--- src/rtl/controle_irrigacao_if.sv ---
// Sensor inputs and controller outputs of the irrigation controller.
// master drives the raw probes; slave is the controller.
interface controle_irrigacao_if;
  logic       highLevel;
  logic       mediumLevel;
  logic       lowLevel;
  logic       temperatura;
  logic       umidadeSolo;
  logic       umidadeAr;
  logic       alarme;
  logic       erro;
  logic       valvulaEntrada;
  logic       gotejamento;
  logic       aspersao;
  logic [2:0] estado;

  modport master (
    output highLevel, mediumLevel, lowLevel, temperatura, umidadeSolo, umidadeAr,
    input  alarme, erro, valvulaEntrada, gotejamento, aspersao, estado
  );

  modport slave (
    input  highLevel, mediumLevel, lowLevel, temperatura, umidadeSolo, umidadeAr,
    output alarme, erro, valvulaEntrada, gotejamento, aspersao, estado
  );
endinterface

--- src/rtl/controle_irrigacao.sv ---
// Irrigation controller: synchronized/debounced probes, timed drip/spray FSM, hysteretic inlet valve.
// Input-to-output latency DEBOUNCE_CYCLES+3 edges; no backpressure, all outputs registered or state-decoded.
module controle_irrigacao #(
  parameter int DEBOUNCE_CYCLES = 4,
  parameter int MIN_RUN         = 8,
  parameter int MAX_RUN         = 64,
  parameter int COOLDOWN        = 16
) (
  input  logic                  clk,
  input  logic                  rst_n,
  controle_irrigacao_if.slave   irr_io
);

  typedef enum logic [2:0] {
    ST_IDLE  = 3'd0,
    ST_DRIP  = 3'd1,
    ST_SPRAY = 3'd2,
    ST_COOL  = 3'd3,
    ST_FAULT = 3'd4
  } state_e;

  localparam logic [7:0]  DEB_LIM  = 8'(DEBOUNCE_CYCLES);
  localparam logic [15:0] MIN_LIM  = 16'(MIN_RUN - 1);
  localparam logic [15:0] MAX_LIM  = 16'(MAX_RUN - 1);
  localparam logic [15:0] COOL_LIM = 16'(COOLDOWN - 1);

  // Bit order {H, M, L, T, S, A}
  logic [5:0] raw;
  logic [5:0] sync1_q, sync2_q;
  logic [5:0] deb_q, deb_d;
  logic [7:0] dbc_q [6];
  logic [7:0] dbc_d [6];

  state_e      state_q, state_d;
  logic [15:0] cnt_q, cnt_d;
  logic        alarme_q, erro_q, valvula_q, valvula_d;

  logic h, m, l, t, s, a;
  logic err, alm, req_drip, req_spray;

  assign raw = {irr_io.highLevel, irr_io.mediumLevel, irr_io.lowLevel,
                irr_io.temperatura, irr_io.umidadeSolo, irr_io.umidadeAr};

  // Counter only advances while the synchronized value disagrees with the accepted one.
  always_comb begin
    deb_d = deb_q;
    for (int i = 0; i < 6; i++) begin
      dbc_d[i] = '0;
      if (sync2_q[i] != deb_q[i]) begin
        if (dbc_q[i] + 8'd1 == DEB_LIM) begin
          deb_d[i] = sync2_q[i];
        end else begin
          dbc_d[i] = dbc_q[i] + 8'd1;
        end
      end
    end
  end

  assign {h, m, l, t, s, a} = deb_q;

  assign err       = (h & ~m) | (m & ~l);
  assign alm       = err | ~l;
  assign req_drip  = ~s & a & (t | ~m);
  assign req_spray = ~s & ((~t & m) | ~a);

  always_comb begin
    valvula_d = valvula_q;
    if (err) begin
      valvula_d = 1'b0;
    end else if (!m) begin
      valvula_d = 1'b1;
    end else if (h) begin
      valvula_d = 1'b0;
    end
  end

  always_comb begin
    state_d = state_q;
    case (state_q)
      ST_IDLE: begin
        if (alm)            state_d = ST_FAULT;
        else if (req_drip)  state_d = ST_DRIP;
        else if (req_spray) state_d = ST_SPRAY;
      end
      ST_DRIP: begin
        if (alm)                                state_d = ST_FAULT;
        else if (cnt_q >= MAX_LIM)              state_d = ST_COOL;
        else if (cnt_q >= MIN_LIM && !req_drip) state_d = ST_COOL;
      end
      ST_SPRAY: begin
        if (alm)                                 state_d = ST_FAULT;
        else if (cnt_q >= MAX_LIM)               state_d = ST_COOL;
        else if (cnt_q >= MIN_LIM && !req_spray) state_d = ST_COOL;
      end
      ST_COOL: begin
        if (alm)                    state_d = ST_FAULT;
        else if (cnt_q >= COOL_LIM) state_d = ST_IDLE;
      end
      ST_FAULT: begin
        if (!alm) state_d = ST_COOL;
      end
      default: state_d = ST_FAULT;
    endcase
  end

  // Run counter restarts on every state entry and saturates instead of wrapping.
  always_comb begin
    cnt_d = cnt_q;
    if (state_d != state_q) begin
      cnt_d = '0;
    end else if (cnt_q != 16'hFFFF) begin
      cnt_d = cnt_q + 16'd1;
    end
  end

  always_ff @(posedge clk or negedge rst_n) begin
    if (!rst_n) begin
      sync1_q   <= '0;
      sync2_q   <= '0;
      deb_q     <= '0;
      for (int i = 0; i < 6; i++) dbc_q[i] <= '0;
      state_q   <= ST_IDLE;
      cnt_q     <= '0;
      alarme_q  <= 1'b0;
      erro_q    <= 1'b0;
      valvula_q <= 1'b0;
    end else begin
      sync1_q   <= raw;
      sync2_q   <= sync1_q;
      deb_q     <= deb_d;
      for (int i = 0; i < 6; i++) dbc_q[i] <= dbc_d[i];
      state_q   <= state_d;
      cnt_q     <= cnt_d;
      alarme_q  <= alm;
      erro_q    <= err;
      valvula_q <= valvula_d;
    end
  end

  assign irr_io.alarme         = alarme_q;
  assign irr_io.erro           = erro_q;
  assign irr_io.valvulaEntrada = valvula_q;
  assign irr_io.gotejamento    = (state_q == ST_DRIP);
  assign irr_io.aspersao       = (state_q == ST_SPRAY);
  assign irr_io.estado         = state_q;

endmodule

--- src/flat_wrapper.sv ---
// flat-port wrapper written by rule: the top's interface ports become plain ports
module controle_irrigacao_flat 
#(
  parameter int DEBOUNCE_CYCLES = 4,
  parameter int MIN_RUN         = 8,
  parameter int MAX_RUN         = 64,
  parameter int COOLDOWN        = 16
)
  (clk, rst_n, irr_io_highLevel, irr_io_mediumLevel, irr_io_lowLevel, irr_io_temperatura, irr_io_umidadeSolo, irr_io_umidadeAr, irr_io_alarme, irr_io_erro, irr_io_valvulaEntrada, irr_io_gotejamento, irr_io_aspersao, irr_io_estado);
  controle_irrigacao_if irr_io_i ();
  input  logic clk;
  input  logic rst_n;
  input wire logic [$bits(irr_io_i.highLevel)-1:0] irr_io_highLevel;
  input wire logic [$bits(irr_io_i.mediumLevel)-1:0] irr_io_mediumLevel;
  input wire logic [$bits(irr_io_i.lowLevel)-1:0] irr_io_lowLevel;
  input wire logic [$bits(irr_io_i.temperatura)-1:0] irr_io_temperatura;
  input wire logic [$bits(irr_io_i.umidadeSolo)-1:0] irr_io_umidadeSolo;
  input wire logic [$bits(irr_io_i.umidadeAr)-1:0] irr_io_umidadeAr;
  output wire logic [$bits(irr_io_i.alarme)-1:0] irr_io_alarme;
  output wire logic [$bits(irr_io_i.erro)-1:0] irr_io_erro;
  output wire logic [$bits(irr_io_i.valvulaEntrada)-1:0] irr_io_valvulaEntrada;
  output wire logic [$bits(irr_io_i.gotejamento)-1:0] irr_io_gotejamento;
  output wire logic [$bits(irr_io_i.aspersao)-1:0] irr_io_aspersao;
  output wire logic [$bits(irr_io_i.estado)-1:0] irr_io_estado;
  assign irr_io_i.highLevel = irr_io_highLevel;
  assign irr_io_i.mediumLevel = irr_io_mediumLevel;
  assign irr_io_i.lowLevel = irr_io_lowLevel;
  assign irr_io_i.temperatura = irr_io_temperatura;
  assign irr_io_i.umidadeSolo = irr_io_umidadeSolo;
  assign irr_io_i.umidadeAr = irr_io_umidadeAr;
  assign irr_io_alarme = irr_io_i.alarme;
  assign irr_io_erro = irr_io_i.erro;
  assign irr_io_valvulaEntrada = irr_io_i.valvulaEntrada;
  assign irr_io_gotejamento = irr_io_i.gotejamento;
  assign irr_io_aspersao = irr_io_i.aspersao;
  assign irr_io_estado = irr_io_i.estado;
  controle_irrigacao #(.DEBOUNCE_CYCLES(DEBOUNCE_CYCLES), .MIN_RUN(MIN_RUN), .MAX_RUN(MAX_RUN), .COOLDOWN(COOLDOWN)) u_core (.clk(clk), .rst_n(rst_n), .irr_io(irr_io_i));
endmodule
--- config.mk ---
export PLATFORM = ihp-sg13g2
export DESIGN_NAME = controle_irrigacao_flat
export DESIGN_NICKNAME = d
export VERILOG_FILES = /design/src/rtl/controle_irrigacao_if.sv /design/src/rtl/controle_irrigacao.sv /design/src/flat_wrapper.sv
export SDC_FILE = /design/constraint.sdc
export NUM_CORES = 1
export LEC_CHECK = 0
export ABC_AREA = 1
export BUFFER_PORTS_ARGS = -buffer_cell sg13g2_buf_2
export CAP_MARGIN = 20
export CORE_MARGIN = 30
export CORE_UTILIZATION = 61
export DETAILED_ROUTE_END_ITERATION = 8
export PLACE_DENSITY = 0.83
export SYNTH_ARGS = -nofsm -noshare
export SYNTH_HDL_FRONTEND = slang
export SYNTH_SLANG_ARGS = --single-unit
--- constraint.sdc ---
create_clock -name clk -period 4.4 [get_ports clk]
set_input_delay 1.1 -clock clk [delete_from_list [all_inputs] [get_ports clk]]
set_output_delay 1.1 -clock clk [all_outputs]
set_load 0.01 [all_outputs]
--- ihp-sg13g2_excerpts/config.mk ---
# Excerpt of ihp-sg13g2/config.mk
# The design's config.mk overrides what is set with ?=.
export DONT_USE_CELLS += \
sg13g2_lgcp_1 \
sg13g2_sighold \
sg13g2_slgcp_1 \
sg13g2_dfrbp_2
export MIN_ROUTING_LAYER    ?= Metal2
export MAX_ROUTING_LAYER    ?= Metal5
--- ihp-sg13g2_excerpts/tech.lef ---
# Excerpt of ihp-sg13g2/lef/sg13g2_tech.lef
LAYER Metal1
  TYPE ROUTING ;
  DIRECTION HORIZONTAL ;
  PITCH 0.42 ;
  WIDTH 0.16 ;
END Metal1
LAYER Metal2
  TYPE ROUTING ;
  DIRECTION VERTICAL ;
  PITCH 0.48 ;
  WIDTH 0.20 ;
END Metal2
LAYER Metal3
  TYPE ROUTING ;
  DIRECTION HORIZONTAL ;
  PITCH 0.42 ;
  WIDTH 0.20 ;
END Metal3
LAYER Metal4
  TYPE ROUTING ;
  DIRECTION VERTICAL ;
  PITCH 0.48 ;
  WIDTH 0.20 ;
END Metal4
LAYER Metal5
  TYPE ROUTING ;
  DIRECTION HORIZONTAL ;
  PITCH 0.42 ;
  WIDTH 0.20 ;
END Metal5
# Excerpt of ihp-sg13g2/lef/sg13g2_stdcell.lef
SITE CoreSite
  CLASS CORE ;
  SIZE 0.48 BY 3.78 ;
END CoreSite
--- ihp-sg13g2_excerpts/setRC.tcl ---
# Excerpt of ihp-sg13g2/setRC.tcl
# Resistance in kohm and capacitance in pF, per um of wire. Final timing uses extracted values instead.
set_layer_rc -layer Metal2 -resistance 2.53519E-03 -capacitance 1.69121E-04
set_layer_rc -layer Metal3 -resistance 1.54329E-03 -capacitance 1.82832E-04
set_layer_rc -layer Metal4 -resistance 6.31424E-04 -capacitance 1.66454E-04
set_layer_rc -layer Metal5 -resistance 6.84051E-04 -capacitance 8.57431E-05
set_wire_rc -signal -resistance 2.07259E-03 -capacitance 1.73072E-04
set_wire_rc -clock -resistance 2.48603E-03 -capacitance 1.44812E-04
--- ihp-sg13g2_excerpts/cells.lib ---
/* An excerpt, not the whole library; the values are those that the flow read. It holds, for a
   selection of cell families, the type with the most instances after synthesis of run 1. Some cells
   of the worst setup path after layout of run 1 are included. Delay tables are given for some arcs
   of that path, cut to the rows and columns near its slews and loads. The other tables are samples,
   cut to their first index points. Other cells, attributes and tables are omitted. */
/* ihp-sg13g2/lib/sg13g2_stdcell_typ_1p20V_25C.lib */
library (sg13g2_stdcell_typ_1p20V_25C) {
  delay_model : table_lookup;
  capacitive_load_unit (1,pf);
  leakage_power_unit : "1pW";
  time_unit : "1ns";
  voltage_unit : "1V";
  nom_temperature : 25;
  nom_voltage : 1.2;
  operating_conditions (sg13g2_stdcell_typ_1p20V_25C) {
    process : 1;
    temperature : 25;
    voltage : 1.2;
  }
  power_lut_template (POWER_7x7ds1) {
    variable_1 : input_transition_time;
    variable_2 : total_output_net_capacitance;
  }
  lu_table_template (TIMING_DELAY_7x7ds1) {
    variable_1 : input_net_transition;
    variable_2 : total_output_net_capacitance;
  }
  power_lut_template (passive_POWER_7x1ds1) {
    variable_1 : input_transition_time;
  }
  cell (sg13g2_a21oi_1) {
    area : 9.072;
    cell_leakage_power : 114.477;
    pin (Y) {
      direction : "output";
      function : "!((A1*A2)+B1)";
      max_capacitance : 0.3;
    }
    pin (A1) {
      direction : "input";
      capacitance : 0.00301392;
      rise_capacitance : 0.00298592;
      fall_capacitance : 0.00304192;
    }
    pin (A2) {
      direction : "input";
      capacitance : 0.00304949;
      rise_capacitance : 0.00309582;
      fall_capacitance : 0.00300316;
    }
    pin (B1) {
      direction : "input";
      capacitance : 0.00287829;
      rise_capacitance : 0.0029488;
      fall_capacitance : 0.00280779;
    }
  }
  cell (sg13g2_buf_2) {
    area : 9.072;
    pin (X) {
      direction : "output";
      function : "A";
      max_capacitance : 0.6;
      timing () {
        related_pin : "A";
        timing_sense : positive_unate;
        timing_type : combinational;
        cell_rise (TIMING_DELAY_7x7ds1) {
          index_1 ("0.0966, 0.174, 0.3294");
          index_2 ("0.001, 0.0468, 0.078");
          values ( \
            "0.0935084, 0.164723, 0.20844", \
            "0.117733, 0.190429, 0.234213", \
            "0.152792, 0.229717, 0.272788" \
          );
        }
      }
    }
    pin (A) {
      direction : "input";
      capacitance : 0.00261926;
      rise_capacitance : 0.002663;
      fall_capacitance : 0.00257552;
    }
  }
  cell (sg13g2_dfrbpq_1) {
    area : 48.9888;
    cell_leakage_power : 510.516;
    pin (Q) {
      direction : "output";
      function : "IQ";
      max_capacitance : 0.3;
      timing () {
        related_pin : "CLK";
        timing_sense : non_unate;
        timing_type : rising_edge;
        cell_rise (TIMING_DELAY_7x7ds1) {
          index_1 ("0.0186, 0.0966, 0.174");
          index_2 ("0.001, 0.0234, 0.039");
          values ( \
            "0.156312, 0.221556, 0.264872", \
            "0.193883, 0.259702, 0.303134", \
            "0.219552, 0.28525, 0.328671" \
          );
        }
      }
    }
    pin (CLK) {
      direction : "input";
      capacitance : 0.00276968;
      rise_capacitance : 0.00296935;
      fall_capacitance : 0.00253673;
      internal_power () {
        rise_power (passive_POWER_7x1ds1) {
          index_1 ("0.0186, 0.0966, 0.174");
          values ( \
            "0.0110468, 0.0106605, 0.0106869" \
          );
        }
      }
    }
    pin (D) {
      direction : "input";
      capacitance : 0.00141962;
      rise_capacitance : 0.00140953;
      fall_capacitance : 0.00142972;
    }
    pin (RESET_B) {
      direction : "input";
      capacitance : 0.00508666;
      rise_capacitance : 0.00509659;
      fall_capacitance : 0.00507838;
    }
    ff (IQ,IQN) {
      clear : "RESET_B'";
      clocked_on : "CLK";
      next_state : "D";
    }
  }
  cell (sg13g2_inv_1) {
    area : 5.4432;
    cell_leakage_power : 63.0032;
    pin (Y) {
      direction : "output";
      function : "!(A)";
      max_capacitance : 0.3;
      timing () {
        related_pin : "A";
        timing_sense : negative_unate;
        timing_type : combinational;
        cell_fall (TIMING_DELAY_7x7ds1) {
          index_1 ("0.0186, 0.0966, 0.174");
          index_2 ("0.001, 0.0234");
          values ( \
            "0.0198838, 0.0721482", \
            "0.0396842, 0.11785", \
            "0.0504068, 0.151895" \
          );
        }
      }
    }
    pin (A) {
      direction : "input";
      capacitance : 0.00286745;
      rise_capacitance : 0.0029192;
      fall_capacitance : 0.00281571;
    }
  }
  cell (sg13g2_nand2_1) {
    area : 7.2576;
    cell_leakage_power : 81.2456;
    pin (Y) {
      direction : "output";
      function : "!(A*B)";
      max_capacitance : 0.3;
    }
    pin (A) {
      direction : "input";
      capacitance : 0.00288593;
      rise_capacitance : 0.00292764;
      fall_capacitance : 0.00284422;
    }
    pin (B) {
      direction : "input";
      capacitance : 0.00297812;
      rise_capacitance : 0.00309603;
      fall_capacitance : 0.0028602;
    }
  }
  cell (sg13g2_nor2_1) {
    area : 7.2576;
    cell_leakage_power : 82.9235;
    pin (Y) {
      direction : "output";
      function : "!(A+B)";
      max_capacitance : 0.3;
      internal_power () {
        related_pin : "B";
        rise_power (POWER_7x7ds1) {
          index_1 ("0.0186, 0.0966");
          index_2 ("0.001, 0.0234");
          values ( \
            "0.00214703, 0.00254861", \
            "0.00206685, 0.00230515" \
          );
        }
      }
    }
    pin (A) {
      direction : "input";
      capacitance : 0.00304068;
      rise_capacitance : 0.00301218;
      fall_capacitance : 0.00306918;
    }
    pin (B) {
      direction : "input";
      capacitance : 0.00291906;
      rise_capacitance : 0.00299277;
      fall_capacitance : 0.00284534;
    }
  }
  cell (sg13g2_nor3_1) {
    area : 9.072;
    pin (Y) {
      direction : "output";
      function : "!(A+B+C)";
      max_capacitance : 0.3;
      timing () {
        related_pin : "C";
        timing_sense : negative_unate;
        timing_type : combinational;
        cell_rise (TIMING_DELAY_7x7ds1) {
          index_1 ("0.0186, 0.0966");
          index_2 ("0.001, 0.0234, 0.039");
          values ( \
            "0.05497, 0.255903, 0.392517", \
            "0.079928, 0.28532, 0.42247" \
          );
        }
      }
    }
    pin (A) {
      direction : "input";
      capacitance : 0.00301098;
      rise_capacitance : 0.00297013;
      fall_capacitance : 0.00305182;
    }
    pin (B) {
      direction : "input";
      capacitance : 0.00302226;
      rise_capacitance : 0.00301265;
      fall_capacitance : 0.00303188;
    }
    pin (C) {
      direction : "input";
      capacitance : 0.00289876;
      rise_capacitance : 0.00297618;
      fall_capacitance : 0.00282134;
    }
  }
}
# --- Word level (Yosys, flattened, before mapping) ---
# Index checks and enable logic that the tools add are counted.
op_classes:
  bitwise: 15
  n_reduce_logical: 12
  n_eq_ne: 19
  mux: 30
  addsub: 7
  magnitude_cmp: 3
ops:
  columns: ["op", "count"]
  rows:
  - ["8-bit 2-to-1 mux", 12]
  - ["8-bit by 1-bit adder with 8-bit output, second input constant", 6]
  - ["8-bit by 3-bit equality test with 1-bit output, second input constant", 6]
  - ["3-bit 2-to-1 mux", 12]
  - ["16-bit 2-to-1 mux", 2]
  - ["16-bit by 1-bit adder with 16-bit output, second input constant", 1]
  - ["16-bit by 3-bit greater-or-equal comparator with 1-bit output, second input constant", 1]
  - ["16-bit by 4-bit greater-or-equal comparator with 1-bit output, second input constant", 1]
  - ["16-bit by 6-bit greater-or-equal comparator with 1-bit output, second input constant", 1]
  - ["16-bit != test, second input constant", 1]
  - ["3-bit one-hot mux with 5 select lines", 1]
  - ["2-bit AND reduction", 6]
  - ["1-bit bitwise AND", 6]
  - ["3-bit by 2-bit equality test with 1-bit output, second input constant", 2]
  - ["1-bit != test", 6]
  - ["1-bit NOT", 5]
  - ["1-bit OR", 4]
  - ["3-bit by 1-bit equality test with 1-bit output, second input constant", 1]
  - ["3-bit equality test, second input constant", 1]
  - ["3-bit logical NOT", 1]
  - ["1-bit 2-to-1 mux", 3]
  - ["3-bit by 2-bit != test with 1-bit output, second input constant", 1]
  - ["3-bit != test", 1]
  - ["1-bit logical AND", 2]
  - ["other kinds (2)", 3]
totals:
  inputBits: 8
  out_inout_bits: 8
  ff_bits: 88

# --- Depth between registers and ports, before layout ---
# Gate-level depths: netlist of run 1.
logic_depth:
  word_depth: 12
  mapped_depth: 14
  mapped_depth_nobuf: 13

# --- Least setup slack after synthesis of run 1 ---
# No wires, ideal clock.
synth_timing:
  kind: "register to register"
  from: "reg u_core.cnt_q[0]"
  to: "reg u_core.cnt_q[10]"
  t_arrival_ns: 1.537
  path_slack_ns: 2.737
  stages_incl_launch_ff: 10
  setup_time_ns: 0.126
  required_ns: 4.274
  synth_period_minus_slack_ns: 1.663
  path_cell_list: "dfrbpq_1 nand2_2 nor3_2 nand4_1 nor3_2 nand4_1 nor3_2 nand3_1 buf_4 a21oi_1"
synth_between:
  elab_chain_cells: 8
synth_lines:
  columns: ["element", "line", "rtl"]
  rows:
  - ["from (decl)", "controle_irrigacao.sv:35", "logic [15:0] cnt_q, cnt_d;"]
  - ["from (signal assigned)", "controle_irrigacao.sv:133", "cnt_q <= cnt_d;"]
  - ["16-bit by 3-bit greater-or-equal comparator with 1-bit output", "controle_irrigacao.sv:88, controle_irrigacao.sv:93", null]
  - ["1-bit logical AND, on equally long branches", "controle_irrigacao.sv:93, controle_irrigacao.sv:88", null]
  - ["3-bit 2-to-1 mux, on equally long branches", "controle_irrigacao.sv:93, controle_irrigacao.sv:88", null]
  - ["3-bit 2-to-1 mux, on equally long branches", "controle_irrigacao.sv:92, controle_irrigacao.sv:87", null]
  - ["3-bit 2-to-1 mux, on equally long branches", "controle_irrigacao.sv:91, controle_irrigacao.sv:86", null]
  - ["3-bit one-hot mux with 5 select lines", "controle_irrigacao.sv:79", "case (state_q)"]
  - ["3-bit != test", "controle_irrigacao.sv:109", "if (state_d != state_q) begin"]
  - ["16-bit 2-to-1 mux / 2-bit nonzero test (equally long branches)", null, null]
# Parallel ways exist; a longest one is shown, timed or not. The select of a mux whose other input is x is not followed.
# A chain may end at the register's enable or synchronous reset.

# --- Worst setup path after layout of run 1 ---
layout_timing:
  from: "reg u_core.state_q[0] (netlist: u_core.irr_io.estado[0])"
  to: "out irr_io_gotejamento"
layout_between:
  elab_chain_cells: 1
layout_lines:
  columns: ["element", "line", "rtl"]
  rows:
  - ["from (decl)", "controle_irrigacao.sv:34", "state_e state_q, state_d;"]
  - ["from (signal assigned)", "controle_irrigacao.sv:132", "state_q <= state_d;"]
  - ["3-bit by 1-bit equality test with 1-bit output", "controle_irrigacao.sv:143", "assign irr_io.gotejamento = (state_q == ST_DRIP);"]
  - ["to (decl)", "flat_wrapper.sv:22", "output wire logic [$bits(irr_io_i.gotejamento)-1:0] irr_io_gotejamento;"]
# Every way passes these cells.

# --- Use of the excerpt's cells after synthesis of run 1 ---
synth_cell_usage:
  columns: ["lib_cell", "count", "total_area_um2"]
  rows:
  - ["dfrbpq_1", 88, 4311.0]
  - ["nor2_1", 65, 471.7]
  - ["nand2_1", 45, 326.6]
  - ["inv_1", 44, 239.5]
  - ["nor3_1", 38, 344.7]
  - ["a21oi_1", 24, 217.7]
  - ["types not in the excerpt (18)", 98, 1123.1]
  - ["all cells", 402, 7034.4]

# --- Worst setup path after layout of run 1, arc by arc ---
# Loads are pin plus wire capacitance. Wire resistance can move a delay away from a plain table lookup.
layout_launch:
  kind: "register to output"
  launch_clock_arrival_ns: 0.3354
layout_path_arcs:
  columns: ["lib_cell", "arc", "edges", "input_wire_delay_ns", "input_transition_ns", "output_load_pF", "arc_delay_ns", "t_out_ns"]
  rows:
  - ["dfrbpq_1", "CLK->Q", "rise->rise", 0.0000, 0.0340, 0.0292, 0.2452, 0.5806]
  - ["inv_1", "A->Y", "rise->fall", 0.0002, 0.1242, 0.0112, 0.0827, 0.6636]
  - ["nor3_1", "C->Y", "fall->rise", 0.0001, 0.0598, 0.0135, 0.1812, 0.8448]
  - ["buf_2", "A->X", "rise->rise", 0.0001, 0.2012, 0.0164, 0.1484, 0.9933]
layout_capture:
  t_arrival_ns: 0.9936
  required_ns: 3.3000
  path_slack_ns: 2.3064

==> results of run 1 <==
## registers in the layout (all words and copies together), names as in the netlist
register,flops
u_core.sync2_q,6
u_core.dbc_q,48
u_core.sync1_q,6
u_core.irr_io.valvulaEntrada,1
u_core.irr_io.erro,1
u_core.irr_io.alarme,1
u_core.cnt_q,16
u_core.irr_io.estado,3
u_core.deb_q,6
## report_power, final
group,total [W],switching (W),internal [W]
combinational,0.000327,0.000204,0.000123
clock,0.000474,0.000194,0.000280
sequential,0.00132,0.0000649,0.00126
total,0.00213,0.000463,0.00166
## stage by stage
step                hold slack [ns]  total power [W]  worst slack, ns  utilization
global route                  0.196          0.00222             2.06        0.680
detailed placement            0.184          0.00167             2.25        0.641
floorplan                     0.184          0.00155             2.74            -
finish                        0.193          0.00213             2.31        0.680
CTS                           0.193          0.00214             2.30        0.680
global placement              0.184          0.00165             2.31        0.641
## cell type report
class / count / area (sq um) / area share
inverters: 44 / 240 / 0.0311
clock inverters: 8 / 43.5 / 0.00566
multi-input cells: 268 / 2460 / 0.320
repair buffers: 31 / 252 / 0.0328
flip-flops and latches: 88 / 4310 / 0.560
clock buffers: 17 / 392 / 0.0509
## synthesized netlist by cell type, drive strengths merged, types with 3 or more instances
| library cell | instances | area share |
|---|---|---|
| nor2b | 10 | 0.013 |
| inv | 44 | 0.034 |
| dfrbpq | 88 | 0.61 |
| xnor2 | 14 | 0.029 |
| nor2 | 65 | 0.067 |
| nor4 | 7 | 0.011 |
| nand2 | 46 | 0.048 |
| a21oi | 24 | 0.031 |
| nand3 | 19 | 0.025 |
| and2 | 6 | 0.0077 |
| nor3 | 41 | 0.056 |
| nand2b | 5 | 0.0064 |
| nand4 | 4 | 0.0062 |
| o21ai | 7 | 0.0090 |
| xor2 | 12 | 0.025 |
| mux2 | 3 | 0.0077 |
## worst max-delay path by stage
stage | cells after the start | to | slack, ns | start
after floorplan | 9 | u_core.cnt_q[10] | 2.74 | u_core.cnt_q[0]
after global placement | 5 | u_core.sync2_q[2] | 2.31 | rst_n
after detailed placement | 5 | u_core.sync1_q[2] | 2.25 | rst_n
after CTS | 3 | irr_io_aspersao | 2.30 | u_core.irr_io.estado[1]
after global routing | 9 | u_core.cnt_q[0] | 2.06 | u_core.cnt_q[0]
final | 3 | irr_io_gotejamento | 2.31 | u_core.irr_io.estado[0]
## per-layer routing
layer   GRT usage  up-vias  wire length, microns
Metal5          0        -                     0
Metal4          0        0                   218
Metal3     0.0694       59                  3840
Metal2      0.133     1202                  5590
Metal1          -     1492                     -
## cells by family (layout without fill, tap and decap cells)
group	after synthesis	count (layout)
AOI/OAI and AO/OA	34	34
xor gates and xnor gates	26	26
buffers and inverters	46	100
DFF	88	88
muxes	3	3
and+or+nand+nor	205	205
## worst max-delay path, stage by stage, from the launching register on
cell and delay [ns]:
dfrbpq_1 0.25, inv_1 0.08, nor3_1 0.18, buf_2 0.15
==> results.yml, run 1 <==
clock_network:
  cts_buffers: 17
  cts_resized: 0
  ctsHoldBuffers: 0
  clockRootBuffer: "buf_4"
  worst_setup_hold_path_clk_slew_ns: 0.03
  clk_path_buf_depth: 2
  cts_setup_buffers: 0
  cts_tree: "done"
  cts_max_level: 4
  cts.sinks: 88
  clock_latency_ns: 0.34
floorplanning:
  dieArea_sq_um: 28000
  die_w_microns: 167
  core_sq_um: 11300
  start_util: 0.621
  ios: 16
  rows: 28
  die_y_microns: 167
  num_tap_cells: 0
yosys:
  synth_compound_area_frac: 0.0457
  yosys_warnings: 1
  synth-xor-area-share: 0.0536
  synthMuxAreaShare: 0.00774
  seq_area_frac_synth: 0.613
  syn_nets: 410
  synth_simple_gate_area_frac: 0.243
  netlist_instances: 402
  mappedNetlistArea_sq_um: 7030
  synthDistinctLibCells: 24
  synth_seq_cells: 88
  synth.avg_cell_area_sq_um: 17.5
  yosys_most_used_dff: "dfrbpq_1"
  synth_comb_area_leader: "simple AND/OR/NAND/NOR gates"
worst_setup_path:
  crit_path_start_kind: "flip-flop"
  crit_type: "flip-flop to output port"
  crit_fanout: 6
  cp-end-kind: "output port"
  reg2reg_to: "u_core.cnt_q[7]"
  cp.arrival_ns: 0.99
  reg2reg_from: "u_core.cnt_q[0]"
  r2r_cells: 9
  worstPathRequired_ns: 3.30
  rrSetupSlack_ns: 2.31
run_status:
  status: "finished, violations left"
  violations: "fanout limit"
global_route:
  track_usage: 0.0488
  grt_max_degree: 17
  grt_antenna_before_repair: 0
  grt_overflow: 0
  grt_pass1_vias: 2684
  grt_pass1_wl_microns: 16100
detailed_routing:
  wl_microns: 9650
  avgViaCountPerCell: 6.04
  drt-wirelength-per-cell_microns: 21.2
  drc: 0
  postRouteAntennaNets: 0
  num_vias: 2753
  drtIter0Drc: 130
  first_pass_iters: 4
flow_run:
  drv_cap: 0
final_layout:
  instances_no_fill: 456
  syn_to_final_growth_pct: 9.47
  n_fill_cell: 526
  final_common_cell: "dfrbpq_1"
  layout-drive-gt1-share: 0.0811
  mostFrequentLayoutCells: "dfrbpq_1 (88), nor2_1 (65), inv_1 (52)"
  final_cell_area_sq_um: 7700
  num-nets-final: 458
  num_antenna_cells: 0
min_path:
  holdPathEnd: "u_core.sync2_q[3]"
  min_path_type: "flip-flop to flip-flop"
  worstHoldPathCells: 0
  holdCritStartpoint: "u_core.sync1_q[3]"
pwr:
  power.density_nw_per_um2: 276
  peakVddDrop_mv: 2.33
  p_leak_nw: 268
place:
  placed_area_sq_um: 7260
  placed_cells: 431
  portBuffers: 15
  hpwl_microns: 7340
  place.gp.congestion: 0.483
sta:
  fmax_ghz: 0.478
  setup_tns_ns: 0
  grt_setup_unrepaired: "false"
  drv_fanout: 1
  slew_violations: 0
  tightest_slew_ns: 0.317
  finalCritPeriodShare: 0.476
  min_period_ns: 2.09
  max-slew-margin-rel: 0.873
  final-hold-violation-count: 0
  fin_skew_ns: 0.00340
  final-setup-viol-count: 0
No activity file was read; power rests on OpenSTA's default activity.
==> inputs of run 2 (changes only) <==
--- a/config.mk
+++ b/config.mk
@@ -9,9 +9,9 @@
 export BUFFER_PORTS_ARGS = -buffer_cell sg13g2_buf_2
 export CAP_MARGIN = 20
 export CORE_MARGIN = 30
-export CORE_UTILIZATION = 61
+export CORE_UTILIZATION = 54
 export DETAILED_ROUTE_END_ITERATION = 8
-export PLACE_DENSITY = 0.83
+export PLACE_DENSITY = 0.78
 export SYNTH_ARGS = -nofsm -noshare
 export SYNTH_HDL_FRONTEND = slang
 export SYNTH_SLANG_ARGS = --single-unit
==> constraint.sdc (replaced) <==
create_clock -name clk -period 1.9 [get_ports clk]
set_input_delay 0.475 -clock clk [delete_from_list [all_inputs] [get_ports clk]]
set_output_delay 0.475 -clock clk [all_outputs]
set_load 0.01 [all_outputs]
==> run 2 against run 1 <==
  * The run still ends with fanout limit unresolved
  * Highest routed layer unchanged
  * First-iteration DRC count down 12%
  * Clock skew up 0.0016 ns
  * Via count down 0.54%
  * Cell count up 1.3%
  * Flip-flop and latch count unchanged
  * Wire length down 0.36%
==> results.yml, run 2 (synthesis gave the netlist of run 1 again) <==
worst_setup_path:
  cp-endpoint: "u_core.cnt_q[7]"
  crit_path_start_kind: "flip-flop"
  cp-end-kind: "flip-flop"
  critical-path-max-stage-delay_ns: 0.21
  crit_type: "flip-flop to flip-flop"
  r2r_cells: 14
  reg2reg_from: "u_core.cnt_q[0]"
  crit_slowest_cell: "dfrbpq_1"
  startpoint: "u_core.cnt_q[0]"
  reg2reg_to: "u_core.cnt_q[7]"
  path_common_cell: "nand2_1"
  worstPathRequired_ns: 2.10
  path_delay_family: "simple AND/OR/NAND/NOR gates"
  crit_fanout: 8
  cp.arrival_ns: 1.88
  path_depth: 14
  rrSetupSlack_ns: 0.22
  path_buf_inv: 3
  path_cells: "nand2_2 -> nor3_2 -> buf_1 -> nand3_1 -> nand3_1 -> nand2_1 -> nand2_1 -> nand2_1 -> nand3_1 -> nand2_1 -> nor2_1 -> inv_1 -> buf_1 -> a21oi_1"
sta:
  fin_skew_ns: 0.00504
  slew_violations: 0
  tightest_slew_ns: 0.313
  final-setup-viol-count: 0
  grt_setup_unrepaired: "false"
  max-slew-margin-rel: 0.875
  fmax_ghz: 0.595
  final-hold-violation-count: 0
  setup_tns_ns: 0
  finalCritPeriodShare: 0.884
  min_period_ns: 1.68
  drv_fanout: 1
final_layout:
  largest_reg_flops: 48
  final_common_cell: "dfrbpq_1"
  top_register: "u_core.dbc_q"
  top_regs: "u_core.dbc_q (48), u_core.cnt_q (16)"
  num-nets-final: 464
  syn_to_final_growth_pct: 10.1
  mostFrequentLayoutCells: "dfrbpq_1 (88), nor2_1 (65), inv_1 (52)"
  final_core_util: 0.600
  layout-drive-gt1-share: 0.0823
  final_cell_area_sq_um: 7750
  num_antenna_cells: 0
clock_network:
  cts.sinks: 88
  cts_resized: 0
  cts_tree: "done"
  cts_max_level: 4
  cts_buffers: 17
  ctsHoldBuffers: 0
  clock_latency_ns: 0.33
  worst_setup_hold_path_clk_slew_ns: 0.03
  clockRootBuffer: "buf_4"
  cts_setup_buffers: 0
  clk_path_buf_depth: 2
min_path:
  min_path_type: "flip-flop to flip-flop"
place:
  portBuffers: 15
  place.gp.congestion: 0.477
  hpwl_microns: 7250
  placed_area_sq_um: 7310
floorplanning:
  dieArea_sq_um: 30300
  num_tap_cells: 0
  ios: 16
  die_w_microns: 174
  die_y_microns: 174
  core_sq_um: 12900
  start_util: 0.545
  rows: 30
run_status:
  violations: "fanout limit"
  status: "finished, violations left"
global_route:
  grt_max_degree: 17
  track_usage: 0.0450
  grt_pass1_wl_microns: 16100
  grt_pass1_vias: 2790
  grt_overflow: 0
  grt_antenna_before_repair: 0
detailed_routing:
  wl_metal4_microns: 198
  drtIter0Drc: 115
  postRouteAntennaNets: 0
  wl_microns: 9610
  avgViaCountPerCell: 5.93
  first_pass_iters: 4
  drc: 0
  drt-wirelength-per-cell_microns: 20.8
  metal3_length_microns: 3740
  num_vias: 2738
  metal2_length_microns: 5670
pwr:
  power.density_nw_per_um2: 635
  peakVddDrop_mv: 11.8
  p_leak_nw: 364
flow_run:
  drv_cap: 0
[run 2: worst min path at each step]
stage	start	endpoint	slack, ns	depth (start not counted)
6_report	u_core.sync1_q[3]	u_core.sync2_q[3]	0.19	0
5_1_grt	irr_io_highLevel	u_core.sync1_q[5]	0.19	1
4_1_cts	u_core.sync1_q[3]	u_core.sync2_q[3]	0.19	0
3_5_place_dp	u_core.sync1_q[3]	u_core.sync2_q[3]	0.18	0
3_3_place_gp	u_core.sync1_q[5]	u_core.sync2_q[5]	0.18	0
2_1_floorplan	u_core.sync1_q[0]	u_core.sync2_q[0]	0.18	0
[run 2: where the power goes]
part | switching [W] | internal (W)
Sequential | 0.000145 | 0.00292
Combinational | 0.000461 | 0.000286
Clock | 0.000465 | 0.000647
[run 2: cell type report]
cell class / instances / area (sq um)
inverter: 44 / 240
clock buffer: 17 / 392
sequential: 88 / 4310
timing repair buffer: 37 / 298
clock inverter: 8 / 43.5
fill: 645 / 5150
multi-input combinational: 268 / 2460
[run 2: metrics by stage]
stage | cells | hold slack, ns | setup slack (ns) | power [W]
after floorplan | 402 | 0.184 | 0.237 | 0.00359
after global placement | 437 | 0.185 | 0.311 | 0.00381
after detailed placement | 437 | 0.185 | 0.242 | 0.00384
after CTS | 462 | 0.194 | 0.229 | 0.00496
after global routing | 462 | 0.192 | 0.0306 | 0.00513
final | 462 | 0.194 | 0.221 | 0.00492
[run 2: worst register-to-register path, delay by kind of cell, from the launching register on]
family	cells	stage delay, ns
DFF	1	0.21
buffers and inverters	3	0.46
and+or+nand+nor	10	0.78
AOI/OAI and AO/OA	1	0.10
[run 2: per-layer routing]
layer | share of wire | GRT usage | vias to the layer above
Metal1 | - | - | 1499
Metal2 | 0.59 | 0.121 | 1188
Metal3 | 0.39 | 0.0656 | 51
Metal4 | 0.021 | 0 | 0
Metal5 | 0 | 0 | -
==> inputs of run 3 (changes only) <==
--- a/config.mk
+++ b/config.mk
@@ -9,9 +9,9 @@
 export BUFFER_PORTS_ARGS = -buffer_cell sg13g2_buf_2
 export CAP_MARGIN = 20
 export CORE_MARGIN = 30
-export CORE_UTILIZATION = 54
+export CORE_UTILIZATION = 60
 export DETAILED_ROUTE_END_ITERATION = 8
-export PLACE_DENSITY = 0.78
+export PLACE_DENSITY = 0.82
 export SYNTH_ARGS = -nofsm -noshare
 export SYNTH_HDL_FRONTEND = slang
 export SYNTH_SLANG_ARGS = --single-unit
==> constraint.sdc (replaced) <==
create_clock -name clk -period 1.85 [get_ports clk]
set_input_delay 0.4625 -clock clk [delete_from_list [all_inputs] [get_ports clk]]
set_output_delay 0.4625 -clock clk [all_outputs]
set_load 0.01 [all_outputs]
==> run 3 against run 2 <==
  * The flow still finishes with violations (fanout limit)
  * Global-route usage rose by 0.48 points
  * Wire length rose by 2.9%
  * Via count rose by 3.6%
  * Power rose by 3.2%
  * Sequential share of layout area fell by 0.065 points
  * Hold slack got worse by 0.0018 ns
  * Critical path depth fell by 5
  * Clock-buffer cell count did not move
  * Non-clock buffer count rose by 1
  * Clock power barely moved
  * Die area fell by 6.6%
==> results.yml, run 3 (synthesis gave the netlist of run 1 again) <==
pwr:
  power.density_nw_per_um2: 655
  peakVddDrop_mv: 5.55
  p_leak_nw: 273
detailed_routing:
  first_pass_iters: 4
  drt-wirelength-per-cell_microns: 21.4
  wl_microns: 9900
  drc: 0
  postRouteAntennaNets: 0
  drtIter0Drc: 166
  num_vias: 2836
  avgViaCountPerCell: 6.13
floorplanning:
  start_util: 0.615
  ios: 16
  rows: 28
  die_y_microns: 168
  num_tap_cells: 0
  dieArea_sq_um: 28300
  core_sq_um: 11400
  die_w_microns: 168
place:
  dpl_worst_slack_ns: 0.160
  portBuffers: 15
  placed_cells: 437
  place.gp.congestion: 0.481
  hpwl_microns: 7500
sta:
  final-setup-viol-count: 0
  final-hold-violation-count: 0
  fin_ws_ns: 0.0935
  holdWs_ns: 0.192
  finalCritPeriodShare: 0.949
  slew_violations: 0
  min_period_ns: 1.76
  drv_fanout: 1
  tightest_slew_ns: 0.311
  fmax_ghz: 0.569
  fin_skew_ns: 0.00316
  max-slew-margin-rel: 0.876
global_route:
  track_usage: 0.0498
  grt_max_degree: 17
  grt_overflow: 0
  grt_pass1_wl_microns: 16500
  grt_pass1_vias: 2846
  grt_antenna_before_repair: 0
clock_network:
  cts_tree: "done"
  cts.sinks: 88
  cts_max_level: 4
  clock_latency_ns: 0.33
  ctsHoldBuffers: 0
  cts_buffers: 17
  clockRootBuffer: "buf_4"
  clk_path_buf_depth: 2
  worst_setup_hold_path_clk_slew_ns: 0.03
final_layout:
  final_common_cell: "dfrbpq_1"
  multi_input_area_sq_um: 2460
  layout-drive-gt1-share: 0.0842
  n_fill_cell: 528
  instances_no_fill: 463
  num-nets-final: 465
  mostFrequentLayoutCells: "dfrbpq_1 (88), nor2_1 (65), inv_1 (51)"
  num_antenna_cells: 0
  seq_area_sq_um: 4310
  largest_reg_flops: 48
  top_regs: "u_core.dbc_q (48), u_core.cnt_q (16)"
  top_register: "u_core.dbc_q"
  syn_to_final_growth_pct: 10.2
worst_setup_path:
  worstPathRequired_ns: 2.06
  cp.arrival_ns: 1.96
  crit_path_start_kind: "flip-flop"
  path_cells: "nand2_2 -> nor3_2 -> nand4_1 -> nor3_2 -> nand4_1 -> nor3_2 -> nand3_1 -> buf_1 -> a21oi_1"
  crit_type: "flip-flop to flip-flop"
  path_common_cell: "nor3_2"
  critical-path-max-stage-delay_ns: 0.25
  crit_fanout: 8
  cp-end-kind: "flip-flop"
  crit_slowest_cell: "nand4_1"
flow_run:
  drv_cap: 0
run_status:
  violations: "fanout limit"
  status: "finished, violations left"
min_path:
  min_path_type: "flip-flop to flip-flop"
run 3: critical path, delay by kind of cell (launching register included):
family	cells	cell delay, ns
compound gates	1	0.09
buf+inv	1	0.17
flops	1	0.21
simple gates	7	1.15
run 3: what timing repair did:
item	in CTS	in global routing
setup buffers	0	1
setup endpoints to repair	0	7
resized for setup	0	1
run 3: area by class of cell:
cell class	count	area share
flip-flops and latches	88	0.556
multi-input cells	268	0.318
clock buffers	17	0.0505
repair buffers	38	0.0393
inverters	44	0.0311
clock inverters	8	0.00562
run 3: per-layer routing:
layer	global-route usage	up-vias	wire length, microns
Metal5	0	-	0
Metal4	0	0	224
Metal3	0.0716	51	3870
Metal2	0.135	1285	5810
Metal1	-	1500	-
run 3: through the flow:
step                      TNS (ns)  total power (W)  utilization  cell area, sq um
after floorplan                  0          0.00369            -              7030
after global placement           0          0.00391        0.640              7310
after detailed placement         0          0.00397        0.640              7310
after CTS                        0          0.00511        0.678              7750
after global routing        -0.152          0.00529        0.678              7750
final                            0          0.00508        0.678              7750
run 3: worst paths after layout:
check                                  start                 to  slack [ns]  depth (start not counted)
setup / recovery             u_core.cnt_q[0]    u_core.cnt_q[6]        0.09                          9
hold / removal             u_core.sync1_q[5]  u_core.sync2_q[5]        0.19                          0
setup reg to reg             u_core.cnt_q[0]    u_core.cnt_q[6]        0.09                          9
hold reg to reg            u_core.sync1_q[5]  u_core.sync2_q[5]        0.19                          0
max in group asynchronous              rst_n   u_core.dbc_q[32]        0.97                          3
min in group asynchronous              rst_n   u_core.dbc_q[22]        0.36                          1
run 3: report_power, final:
group	internal (W)	switching (W)
logic	0.000295	0.000504
registers	0.00300	0.000154
clock network	0.000665	0.000466
